**src/rtl/key_conditioner.sv**
```systemverilog
// ============================================================================
//  Module      : key_conditioner
//  Description : Push-button front end: 2-flop sync, debounce, press/release
//                pulses and optional hold-to-repeat, one channel per key.
//  Revision    : 1.0  initial release
// ============================================================================
`default_nettype none

module key_conditioner #(
    parameter int NUM_KEYS        = 4,
    parameter bit ACTIVE_LOW      = 1'b1,
    parameter int DEBOUNCE_CYCLES = 1000000,
    parameter int REPEAT_DELAY    = 25000000,
    parameter int REPEAT_PERIOD   = 10000000
) (
    input  logic                clk,
    input  logic                rst,
    input  logic [NUM_KEYS-1:0] key_raw,
    input  logic [NUM_KEYS-1:0] repeat_en,
    output logic [NUM_KEYS-1:0] key_level,
    output logic [NUM_KEYS-1:0] key_pulse,
    output logic [NUM_KEYS-1:0] key_release
);

    localparam int c_CNT_W   = (DEBOUNCE_CYCLES > 1) ? $clog2(DEBOUNCE_CYCLES) : 1;
    localparam int c_RPT_MAX = (REPEAT_DELAY > REPEAT_PERIOD) ? REPEAT_DELAY : REPEAT_PERIOD;
    localparam int c_RCNT_W  = (c_RPT_MAX > 1) ? $clog2(c_RPT_MAX) : 1;

    localparam logic [c_CNT_W-1:0]  c_CNT_LAST    = c_CNT_W'(DEBOUNCE_CYCLES - 1);
    localparam logic [c_RCNT_W-1:0] c_DELAY_LAST  = c_RCNT_W'(REPEAT_DELAY - 1);
    localparam logic [c_RCNT_W-1:0] c_PERIOD_LAST = c_RCNT_W'(REPEAT_PERIOD - 1);

    typedef enum logic [0:0] {
        ST_RELEASED = 1'b0,
        ST_PRESSED  = 1'b1
    } key_state_e;

    typedef enum logic [0:0] {
        PH_DELAY  = 1'b0,
        PH_PERIOD = 1'b1
    } rpt_phase_e;

    logic [NUM_KEYS-1:0] s0_d, s0_q;
    logic [NUM_KEYS-1:0] s1_d, s1_q;

    always_comb begin
        s0_d = ACTIVE_LOW ? ~key_raw : key_raw;
        s1_d = s0_q;
    end

    always_ff @(posedge clk or posedge rst) begin
        if (rst) begin
            s0_q <= '0;
            s1_q <= '0;
        end else begin
            s0_q <= s0_d;
            s1_q <= s1_d;
        end
    end

    genvar g;
    generate
        for (g = 0; g < NUM_KEYS; g++) begin : g_key
            logic [c_CNT_W-1:0]  cnt_d, cnt_q;
            logic [c_RCNT_W-1:0] rcnt_d, rcnt_q;
            logic [c_RCNT_W-1:0] w_rpt_last;
            logic                level_d, level_q;
            logic                pulse_d, pulse_q;
            logic                release_d, release_q;
            logic                w_accept;
            key_state_e          state_d, state_q;
            rpt_phase_e          phase_d, phase_q;

            always_comb begin
                cnt_d      = cnt_q;
                level_d    = level_q;
                rcnt_d     = rcnt_q;
                phase_d    = phase_q;
                state_d    = state_q;
                pulse_d    = 1'b0;
                release_d  = 1'b0;
                w_accept   = 1'b0;
                w_rpt_last = (phase_q == PH_DELAY) ? c_DELAY_LAST : c_PERIOD_LAST;

                // Any sample agreeing with the current level restarts the count.
                if (s1_q[g] == level_q) begin
                    cnt_d = '0;
                end else if (cnt_q == c_CNT_LAST) begin
                    cnt_d    = '0;
                    level_d  = s1_q[g];
                    w_accept = 1'b1;
                end else begin
                    cnt_d = cnt_q + c_CNT_W'(1);
                end

                case (state_q)
                    ST_RELEASED: begin
                        rcnt_d  = '0;
                        phase_d = PH_DELAY;
                        if (w_accept && s1_q[g]) begin
                            state_d = ST_PRESSED;
                            pulse_d = 1'b1;
                        end
                    end
                    ST_PRESSED: begin
                        // A release accepted on a repeat edge suppresses the repeat.
                        if (w_accept && !s1_q[g]) begin
                            state_d   = ST_RELEASED;
                            release_d = 1'b1;
                            rcnt_d    = '0;
                            phase_d   = PH_DELAY;
                        end else if (!repeat_en[g]) begin
                            rcnt_d  = '0;
                            phase_d = PH_DELAY;
                        end else if (rcnt_q == w_rpt_last) begin
                            pulse_d = 1'b1;
                            rcnt_d  = '0;
                            phase_d = PH_PERIOD;
                        end else begin
                            rcnt_d = rcnt_q + c_RCNT_W'(1);
                        end
                    end
                    default: state_d = ST_RELEASED;
                endcase
            end

            always_ff @(posedge clk or posedge rst) begin
                if (rst) begin
                    cnt_q     <= '0;
                    rcnt_q    <= '0;
                    level_q   <= 1'b0;
                    pulse_q   <= 1'b0;
                    release_q <= 1'b0;
                    state_q   <= ST_RELEASED;
                    phase_q   <= PH_DELAY;
                end else begin
                    cnt_q     <= cnt_d;
                    rcnt_q    <= rcnt_d;
                    level_q   <= level_d;
                    pulse_q   <= pulse_d;
                    release_q <= release_d;
                    state_q   <= state_d;
                    phase_q   <= phase_d;
                end
            end

            assign key_level[g]   = level_q;
            assign key_pulse[g]   = pulse_q;
            assign key_release[g] = release_q;
        end
    endgenerate

endmodule

`default_nettype wire

```
**config.mk**
```make
export PLATFORM = ihp-sg13g2
export DESIGN_NAME = key_conditioner
export DESIGN_NICKNAME = d
export VERILOG_FILES = /design/src/rtl/key_conditioner.sv
export SDC_FILE = /design/constraint.sdc
export NUM_CORES = 1
export LEC_CHECK = 0
export BUFFER_PORTS_ARGS = -buffer_cell sg13g2_buf_2
export CAP_MARGIN = 0
export CORE_ASPECT_RATIO = 0.8
export CORE_MARGIN = 24
export CORE_UTILIZATION = 40
export DETAILED_ROUTE_END_ITERATION = 6
export SYNTH_ARGS = -nofsm -noshare
export SYNTH_HDL_FRONTEND = slang
export SYNTH_SLANG_ARGS = --single-unit
export TNS_END_PERCENT = 10
```
**constraint.sdc**
```tcl
create_clock -name clk -period 5.7 [get_ports clk]
set_input_delay 0.57 -clock clk [delete_from_list [all_inputs] [get_ports clk]]
set_output_delay 0.57 -clock clk [all_outputs]
set_load 0.01 [all_outputs]
```
==> reports/summary.md, run 1 <==
The run finished with clean final reports. The tools report the total count of max-transition violations in the final report as 0. The most used flip-flop cell after synthesis is sg13g2_dfrbpq_1.

Net switching is 13.9% of the power. Worst-case setup margin in the final layout: 3650 ps. Measured along the x axis, the die boundary spans 294 microns.

The post-route setup TNS was 0 ps. The via count was 7340; the number of detailed-routing iterations run before antenna repair was 4. The logs give 31 for the number of buffers created by CTS and 45.1 mm for the wire length of the first global-routing pass.

The family with the most delay on the worst path was simple AND/OR/NAND/NOR gates. In this run, post-CTS repair resized a total of 0 instances. The region available for standard cell placement spans 47500 sq um. 22 I/O pins were placed. The synthesized flop and latch total is 208. In the routed design, unresolved DRC markers number 0. Worst supply voltage drop on vdd: 2490 uV. Routability-driven placement finished with a final weighted congestion of 0.445. In this run the cell area measured after placement is 19100 sq um. After detailed routing, the number of vias per cell comes to 6.43.

Before CTS, the worst setup slack after placement is 3540 ps. After floorplanning, the core was divided into 51 placement rows. The worst hold-check path type was reg -> reg.

The half-perimeter wire length of the detailed placement result came out at 19.2 mm. For the worst setup path, the data arrival time is 2230 ps. The sequential area share after synthesis was 52.5%. The number of nets produced by synthesis is 1132, and the slew at the pin with the worst max-slew slack is 499 ps. The tree built by TritonCTS fans out to 208 sinks.

The number of endpoints with negative hold slack in the final report was 0; the count of antenna-violating nets left after detailed routing was 0. Sort of element at the start of the critical path: a register. The tools report the setup violation total in the final timing report as 0. TritonCTS built the clock tree.

The run gives 19400 sq um as the synthesized cell area. Of the total power, the clock network draws 36.9%. The post-route netlist has 5.87% of its cells at a drive strength greater than 1. The remaining max-slew budget at the tightest pin was 80.1%.

The critical path goes through nand4_1 -> nor3_2 -> nand4_1 -> o21ai_1 -> buf_1 -> buf_1 -> nor2_1. The die covers 72100 sq um. The net count of the finished layout is 1152. Among all cell types in the netlist, the one instantiated most often is sg13g2_dfrbpq_1. The logs give 1 for the count of yosys warnings during synthesis and 0 for the number of diodes. For the finished layout, the period the worst path requires is 2050 ps.

After routing the design area is 20500 sq um. For the buffer depth of the longest clock path, the log shows 3. Largest area contributor in the synthesized netlist: sg13g2_dfrbpq_1. Once the floorplan was initialized, standard cells occupied 40.9% of the core.

STA classifies the critical path endpoint as a register. Across all register-to-register paths, the minimum setup slack is 3650 ps. The H-tree was split into 2 levels.

Compared with the post-synthesis result, the final layout area differs by 5.69%. The delay of the slowest critical-path stage was 440 ps; the wire length per cell was 23.2 microns. The netlist uses 32 different library cells.

The tool flagged a number of max-cap violations equal to 0. The cell count after synthesis came out at 1122. The number of hold buffers added after CTS was 0.

Port buffering added 21 buffers. The all-layer global routing usage is 4.87%. Between clock sinks in the finished design, the worst skew comes to 6.37 ps. In this run the biggest area consumer among cell types represents 52.5% of the synthesized area.

The leakage power summed over all cells was 1.77 uW; the average instance area after synthesis was 17.3 sq um. Root buffer selected by CTS: sg13g2_buf_8. Max-fanout violation count: 0.

The tools report the aggregate global routing overflow as 0. Power spread over the standard cell area amounts to 157 nW/um^2. The critical path contains buffers and inverters numbering 2 combined. Counting instances in the post-synthesis netlist gives the leading cell types as 208 x sg13g2_dfrbpq_1, 168 x sg13g2_nor2_1, 94 x sg13g2_xor2_1, 80 x sg13g2_nand2_1, 76 x sg13g2_xnor2_1. The height of the die works out to 245 microns. The logs give 1.2% for the share of total power in combinational logic and 251 for the detailed router's first-iteration violation count.

The clock-pin slew reported for the worst setup and hold paths after clock tree synthesis was 30 ps; the achievable clock frequency was 487 MHz. In this run the worst path has a maximum fanout of 8. In this run, flip-flops and latches consume 61.9% of the power. The critical path is of the reg -> reg type. STA puts the critical path data required time at 5880 ps. The logs give 7821 for the number of global-route vias before repair and 300 ps for the insertion delay of the later-clocked pin in the worst-skew pair. Setup repair after global routing left no endpoint under its margin. The tools report the number of antenna violations at the first check in global routing as 0.

The maximum number of pins on one net before global-route repair is 9. After synthesis, the cell types taking the most area are sg13g2_dfrbpq_1 52%, sg13g2_xor2_1 7.0%, sg13g2_nor2_1 6.3%. The final layout contains routed wiring with a total length of 26.5 mm. The total setup buffers inserted after CTS came out at 0. The slowest stage of the critical path belongs to the cell sg13g2_nand4_1. Cell internal power was estimated by the tool at 2770 uW. The run gives 0 as the tap cell instance count. The post-route fraction of the period consumed by the critical path is 36.0%. Summed over all nets, the switching power comes to 446 uW.
-- power groups by stage --
stage / Combinational (uW) / Clock (uW) / Sequential [uW]
4_1_cts: 38.9 / 1210 / 1990
6_report: 37.7 / 1190 / 1990
5_1_grt: 43.0 / 1260 / 1990
2_1_floorplan: 26.4 / 0 / 2020
3_3_place_gp: 38.1 / 0 / 2010
3_5_place_dp: 38.6 / 0 / 2010
-- final timing paths --
| kind | from | to | depth (start not counted) |
|---|---|---|---|
| max | g_key[3].cnt_q[0]$_DFF_PP0_ | g_key[3].rcnt_q[5]$_DFF_PP0_ | 7 |
| min | s0_q[3]$_DFF_PP0_ | s1_q[3]$_DFF_PP0_ | 0 |
| max reg2reg | g_key[3].cnt_q[0]$_DFF_PP0_ | g_key[3].rcnt_q[5]$_DFF_PP0_ | 7 |
| min reg2reg | s0_q[3]$_DFF_PP0_ | s1_q[3]$_DFF_PP0_ | 0 |
| max in group asynchronous | rst | g_key[2].rcnt_q[13]$_DFF_PP0_ | 7 |
| min in group asynchronous | rst | g_key[3].release_q$_DFF_PP0_ | 2 |
-- through the flow --
stage	hold slack (ps)	total power, uW	std cells	utilization (%)
3_5_place_dp	184	2050	1109	40.3
2_1_floorplan	184	2050	1122	-
6_report	191	3220	1142	43.2
3_3_place_gp	185	2050	1109	40.3
5_1_grt	196	3290	1142	43.2
4_1_cts	192	3240	1142	43.2
-- logic make-up (layout without fill, tap and decap cells) --
kind of cell	count (synthesis)	after routing	synth area share, %
xor gates and xnor gates	170	170	12.7
buffers and inverters	130	150	5.66
DFF	208	208	52.5
and+or+nand+nor	571	571	26.9
AOI/OAI and AO/OA	42	42	2.17
muxes	1	1	0.0935
-- state kept, by name (all words and copies together), names as in the netlist --
name and flops:
s0_q 4, g_key.rcnt_q 100, g_key.pulse_q 4, s1_q 4
g_key.cnt_q 80, g_key.state_q 4, g_key.release_q 4, g_key.phase_q 4
g_key.level_q 4
-- cell type report --
cell class                 count  area, sq um
clock buffer                  33         1390
fill                        2833        27000
multi-input combinational    784         8120
timing repair buffer          78          604
inverter                      39          212
sequential                   208        10200
-- per-layer routing --
| metal | track usage, % | up-vias | wire [microns] |
|---|---|---|---|
| Metal5 | 0 | - | 0 |
| Metal3 | 8.98 | 43 | 13000 |
| Metal1 | - | 3957 | - |
| Metal4 | 0 | 0 | 133 |
| Metal2 | 10.6 | 3340 | 13400 |
-- cell usage in the layout, fill, tap and decap left out, drive strengths merged --
cell type    n
a22oi        3
or3          4
buf        111
and3        12
mux2         1
nand3b       3
nand2       80
o21ai       14
a21o         5
xnor2       76
nor3        59
a221oi       3
nor2       170
and2        15
dfrbpq     208
or2          8
a21oi       17
or4          8
nand2b      15
and4        15
nor2b       19
nand4       73
nand3       62
nor4        28
inv         39
xor2        94
(Power assumes the default switching activity.)
==> run 2: changes to the inputs <==
==> constraint.sdc (replaced) <==
create_clock -name clk -period 2.05 [get_ports clk]
set_input_delay 0.205 -clock clk [delete_from_list [all_inputs] [get_ports clk]]
set_output_delay 0.205 -clock clk [all_outputs]
set_load 0.01 [all_outputs]
==> reports/summary.md, run 2 (synthesized netlist as in run 1, its figures left out) <==
The number of I/O port buffers was 21. The design received a total of 0 well taps at floorplan. Register with the most flip-flops: g_key.rcnt_q. The detailed router finished its first iteration with 256 violations.

Number of sinks handled by clock tree synthesis: 208. VDD sags by at most 4640 uV. The run finished with clean final reports. In this run the count of I/O pins placed on the die edge is 22. The path with the worst hold slack has its endpoint at g_key[2].phase_q$_DFFE_PP0P_. The max-fanout violation count came out at 0. The run gives 1120 as the cell count after placement. The post-route netlist has 6.22% of its cells at a drive strength greater than 1. For the effective utilization at floorplan, the log shows 40.9%. The endpoint identified for the worst register-to-register timing path is g_key[1].rcnt_q[16]$_DFF_PP0_. The count of max-cap constraint violations is 0. The library cell used most frequently in the layout, excluding fill and tap cells, is sg13g2_dfrbpq_1.

The run gives 0 as the setup violation total in the final timing report. TritonCTS built the clock tree. The first global-routing pass estimated 43.9 mm of wire. Counting I/O delays and the setup requirement, the final critical path takes 1660 ps. The root buffer selected by CTS is sg13g2_buf_8.

Die span in x: 294 microns. The logic depth of the worst register-to-register path works out to 6. STA puts the critical path data arrival time at 1830 ps. For this run, design rule violations remaining after detail routing come to 0. The count of H-tree levels built during CTS was 2. The final route contains 7345 vias.

Count of antenna-violating nets left after detailed routing: 0. The signal on the critical path passes through nand2_1 -> nor4_1 -> nand3_1 -> o21ai_1 -> buf_1 -> nor3_1. The height of the die came out at 245 microns. Setup repair after global routing left no endpoint under its margin. The worst setup path is captured at a register.

The startpoint identified for the worst register-to-register timing path is g_key[1].cnt_q[9]$_DFF_PP0_. The highest fanout seen on the critical path is 8. The slowest stage cell on the critical path is sg13g2_o21ai_1.

In this run, CTS created clock tree buffers numbering 31. The library cells used most frequently in the layout, excluding fill and tap cells, are 208 x sg13g2_dfrbpq_1, 168 x sg13g2_nor2_1, 94 x sg13g2_xor2_1. The slew at the pin with the worst max-slew slack is 466 ps. The tools report the number of endpoints with negative hold slack in the final report as 0. The worst hold path was traced through 4 stages. Clock-pin slew was measured on the worst setup and hold paths at 30 ps. The number of global-route vias before repair is 7627, and the core outline area is 47500 sq um.

The tools report the achievable clock frequency as 603 MHz. Overall power consumption after layout is estimated at 8940 uW. The total count of max-transition violations in the final report is 0. The run gives 0 as the aggregate global routing overflow.

The cell family contributing the most delay on the critical path is simple AND/OR/NAND/NOR gates. The worst hold-check path type is in -> reg. Power spread over the standard cell area amounts to 432 nW/um^2.

Area of the die: 72100 sq um. The finished layout holds 1157 standard cells, fillers aside. The post-route fraction of the period consumed by the critical path was 80.9%; the required time at the endpoint of the critical path was 2220 ps. Entering global routing, the biggest net connects 9 pins. Compared with the post-synthesis result, the final layout area differs by 6.58%. Cells fill 43.6% of the core in the end. The wire-length estimate of the detail-placed layout is 18.9 mm. Global routing used 4.73% of the available tracks across all layers.

The largest registers in the layout are g_key.rcnt_q x100, g_key.cnt_q x80. Maximum clock skew at final layout: 8.68 ps. After detailed routing, the average wire length per cell comes to 22.6 microns. The number of antenna violations at the first check in global routing was 0; the number of buffers and inverters on the critical path was 1. The worst setup path is of the reg -> reg kind. For the buffer depth of the longest clock path, the log shows 3. The worst pin sits at a relative slew slack of 81.4%. The run gives 0.441 as the routability congestion estimate from global placement. The number of diodes was 0. The tools report the number of detailed-routing iterations run before antenna repair as 4. The slack of the worst reg-to-reg path is 390 ps. The startpoint of the tightest hold check path was repeat_en[2]. The run gives 300 ps as the insertion delay of the later-clocked pin in the worst-skew pair. The delay of the slowest critical-path stage was 340 ps. In the routed layout, each cell is associated on average with a via count of 6.35. The final wirelength came out at 26.2 mm.

The final net count was 1167; the flip-flop count of the largest register after layout was 100. The sort of element at the start of the critical path is a register. The number of rows created at floorplan was 51; the leakage power summed over all cells was 1.78 uW.

For the post-route setup TNS, the log shows 0 ps.
## run 2: how the worst max path moves through the flow
stage / start / to / slack, ps / cells after the start
2_1_floorplan: rst / g_key[0].cnt_q[0]$_DFF_PP0_ / 720 / 1
6_report: g_key[1].cnt_q[9]$_DFF_PP0_ / g_key[1].rcnt_q[16]$_DFF_PP0_ / 390 / 6
5_1_grt: g_key[3].cnt_q[0]$_DFF_PP0_ / g_key[3].rcnt_q[21]$_DFF_PP0_ / 220 / 6
3_5_place_dp: g_key[1].cnt_q[9]$_DFF_PP0_ / g_key[1].rcnt_q[18]$_DFF_PP0_ / 420 / 6
3_3_place_gp: g_key[3].cnt_q[0]$_DFF_PP0_ / g_key[3].rcnt_q[11]$_DFF_PP0_ / 450 / 6
4_1_cts: g_key[1].cnt_q[9]$_DFF_PP0_ / g_key[1].rcnt_q[9]$_DFF_PP0_ / 400 / 6
## run 2: metal layers
layer | share of wire [%] | GRT usage, % | wire length [microns] | up-vias
Metal3 | 49 | 8.76 | 12700 | 41
Metal4 | 0.88 | 0.0117 | 230 | 2
Metal2 | 50 | 10.3 | 13200 | 3307
Metal1 | - | - | - | 3995
Metal5 | 0.011 | 0 | 3 | -
## run 2: power by group
group          total, uW  switching (uW)  internal (uW)
registers           5540            17.3           5520
logic                116            79.9           36.0
clock network       3290            1140           2150
total               8940            1240           7700
## run 2: timing repair
item | 4_1_cts | 5_1_grt
hold buffers | 4 | 0
setup buffers | 0 | 0
gates resized for setup | 0 | 0
endpoints found under the hold margin | 4 | 0
endpoints found under the setup margin | 0 | 0
## run 2: stage by stage
step	hold WS (ps)	area, sq um	worst slack [ps]
detailed placement	184	19200	420
global placement	184	19200	448
finish	157	20700	392
global route	150	20700	220
floorplan	184	19400	724
CTS	138	20700	398
## run 2: cell type report
cell class / instances / area, sq um
Clock buffer: 33 / 1390
Fill cell: 2765 / 26800
Inverter: 39 / 218
Multi-Input combinational cell: 784 / 8120
Sequential cell: 208 / 10200
Timing Repair Buffer: 93 / 771
## run 2: worst register-to-register path: stages (launching register included)
cell and delay (ps):
sg13g2_dfrbpq_1 230, sg13g2_nand2_1 90, sg13g2_nor4_1 310, sg13g2_nand3_1 230
sg13g2_o21ai_1 340, sg13g2_buf_1 250, sg13g2_nor3_1 90
==> run 3: changes to the inputs <==
==> constraint.sdc (replaced) <==
create_clock -name clk -period 1.4 [get_ports clk]
set_input_delay 0.14 -clock clk [delete_from_list [all_inputs] [get_ports clk]]
set_output_delay 0.14 -clock clk [all_outputs]
set_load 0.01 [all_outputs]
==> reports/summary.md, run 3 (synthesized netlist as in run 1, its figures left out) <==
The count of max-cap constraint violations was 0. The internal power component came out at 11300 uW. The first detailed-routing pass ran for 4 iterations. After detailed routing, the number of vias per cell comes to 6.14.

The core outline area was 47500 sq um. The run gives 1223 as the final net count. Measured on the finished design, the core utilization comes to 44.8%.

The critical path goes through and4_1 -> and3_1 -> nand3_1 -> o21ai_1 -> buf_2 -> nor2_1. In the final timing run, aggregate negative setup slack is 0 ps. The clock arrives with 6.43 ps of skew. The logs give 1.4% for the share of total power in combinational logic and 0 for the aggregate global routing overflow. For the pin with the worst max-slew slack, the measured transition is 262 ps. The worst supply voltage drop on vdd was 18000 uV. The switching share of power is 13.8%, and the height of the die is 245 microns. TritonCTS built the clock tree. The tools report the final instance area as 21300 sq um. The endpoint identified for the worst register-to-register timing path is g_key[2].rcnt_q[14]$_DFF_PP0_. The tools report the routability congestion estimate from global placement as 0.441.

The all-layer global routing usage came out at 4.92%. The via count was 7447. The final period demand of the worst path was 1360 ps. More flip-flops sit in one register than any other, and that register is g_key.rcnt_q. After detailed routing, the number of remaining DRC violations is 0.

Die span in x: 294 microns. The worst hold path belongs to the class in -> async. Clock tree synthesis selected as its root buffer the cell sg13g2_buf_8.

Remaining max-slew budget at the tightest pin: 89.5%. The initial utilization of the core area, before any placement, comes to 40.9%. Post-route fraction of the period consumed by the critical path: 97.0%.

The count of filler cells inserted in the layout was 2788. The most common cell after layout, fill and taps aside was sg13g2_dfrbpq_1. The number of antenna violations at the first check in global routing is 0. The design received a total of 0 well taps at floorplan. Tracing the worst setup path back leads to its startpoint at g_key[2].rcnt_q[0]$_DFF_PP0_. For flop-to-flop paths, the worst setup slack is 40 ps. The detailed router's first-iteration violation count is 306. The area of placed instances was 19600 sq um. The worst setup path is captured at a register.

The run gives 36.7% as the fraction of power consumed by the clock network. The area growth from synthesis to layout is 9.51%. During I/O placement, the number of pins put on the boundary was 22. The flip-flop count of the largest register after layout was 100. The die covers 72100 sq um. The run finished with clean final reports. Setup repair after global routing could not meet its margin everywhere. Worst setup path category: reg -> reg. After detailed routing, the average wire length per cell comes to 22.4 microns. The tree built by TritonCTS fans out to 208 sinks. Of all nets on the critical path, the largest fanout is 8.

Dividing total power by cell area gives a power density of 616 nW/um^2. The number of I/O port buffers was 21; the half-perimeter wire length of the detailed placement result was 19.7 mm. The tools report the sort of element at the start of the critical path as a register. The tools report the number of endpoints with negative hold slack in the final report as 0. The setup violation total in the final timing report came out at 0. In this run the critical register-to-register path is launched from g_key[2].rcnt_q[0]$_DFF_PP0_. The count of H-tree levels built during CTS came out at 2. The share of cells above drive strength 1 came out at 8.74%. The number of global-route vias before repair is 7810, and the worst endpoint data arrival time is 1530 ps.

Counting tap cells, the placed design contains a total of 1160 instances. Measured in cells, the most critical reg-to-reg path has a length of 6. For the max-fanout violation count, the log shows 0. Timing would allow up to 737 MHz. Clock-pin slew was measured on the worst setup and hold paths at 30 ps.

The slowest stage cell on the critical path was sg13g2_o21ai_1. The insertion delay of the later-clocked pin in the worst-skew pair was 300 ps. The first global-routing pass estimated 45.2 mm of wire. In this run the deepest clock path goes through 3 buffers. In the layout the commonest cells are 205 x sg13g2_dfrbpq_1, 168 x sg13g2_nor2_1, 94 x sg13g2_xor2_1.

The portion of total power attributed to sequential cells came out at 61.8%. The maximum number of pins on one net before global-route repair is 9, and the power after layout is 13100 uW. At the worst endpoint, the required time is 1570 ps. The detail route stage leaves a number of antenna-violating nets equal to 0. The number of diodes is 0, and the delay of the slowest critical-path stage is 260 ps. TritonCTS created 31 clock buffers.

The routed design has 27.2 mm of wire. The leakage power summed over all cells was 1.73 uW; the switching power of the nets was 1810 uW. In the final layout, the registers with the most flip-flops are g_key.rcnt_q x100, g_key.cnt_q x80. The run gives 0 as the total count of max-transition violations in the final report. The post-layout instance count excluding filler cells is 1213. The run gives 51 as the number of rows created at floorplan.
[run 3: changes by cell type in the layout (fill, tap and decap cells not counted), sizes merged]
cell,delta
buf,+56
[run 3: area by class of cell]
type	instances	area [sq um]	area share [%]
clock buffers	33	1390	6.53
inverters	39	218	1.02
flip-flops and latches	208	10200	48.0
repair buffers	149	1300	6.12
multi-input cells	784	8160	38.4
[run 3: worst max-delay path: cells and delay by family (launching register included)]
kind,cells,cell delay (ps)
simple gates,4,530
compound gates,1,260
flops,1,230
buf+inv,1,200
[run 3: worst max-delay path by stage]
stage	endpoint	slack, ps	cells past startpoint
after floorplan	g_key[0].rcnt_q[13]$_DFF_PP0_	110	10
after global placement	g_key[3].rcnt_q[11]$_DFF_PP0_	40	8
after detailed placement	g_key[1].rcnt_q[24]$_DFF_PP0_	10	5
after CTS	g_key[3].rcnt_q[10]$_DFF_PP0_	10	8
after global routing	g_key[2].rcnt_q[13]$_DFF_PP0_	-30	6
final	g_key[2].rcnt_q[14]$_DFF_PP0_	40	6
[run 3: repair_timing]
action / 4_1_cts / 5_1_grt
cloned: 0 / 0
hold buffers: 4 / 0
endpoints found under the setup margin: 1 / 68
resized for setup: 1 / 8
setup buffers: 0 / 16
hold endpoints to repair: 4 / 0
pin swaps: 0 / 10
[run 3: metal layers]
metal,share of wire (%),wire length [microns],up-vias,global-route usage (%)
Metal4,0.99,268,0,0
Metal1,-,-,4098,-
Metal2,52,14100,3293,11.2
Metal5,0,0,-,0
Metal3,47,12800,56,8.69
[run 3: through the flow]
step | setup WS (ps) | hold slack, ps
2_1_floorplan | 109 | 184
5_1_grt | -28.4 | 60.8
3_5_place_dp | 11.8 | 184
6_report | 42.4 | 90.4
4_1_cts | 12.6 | 65.5
3_3_place_gp | 41.2 | 186
[run 3: power by group through the flow]
stage	Sequential [uW]	Clock (uW)	Combinational [uW]
global placement	8170	0	181
finish	8100	4810	186
floorplan	8170	0	108
detailed placement	8170	0	184
CTS	8100	4900	191
global route	8100	5090	208
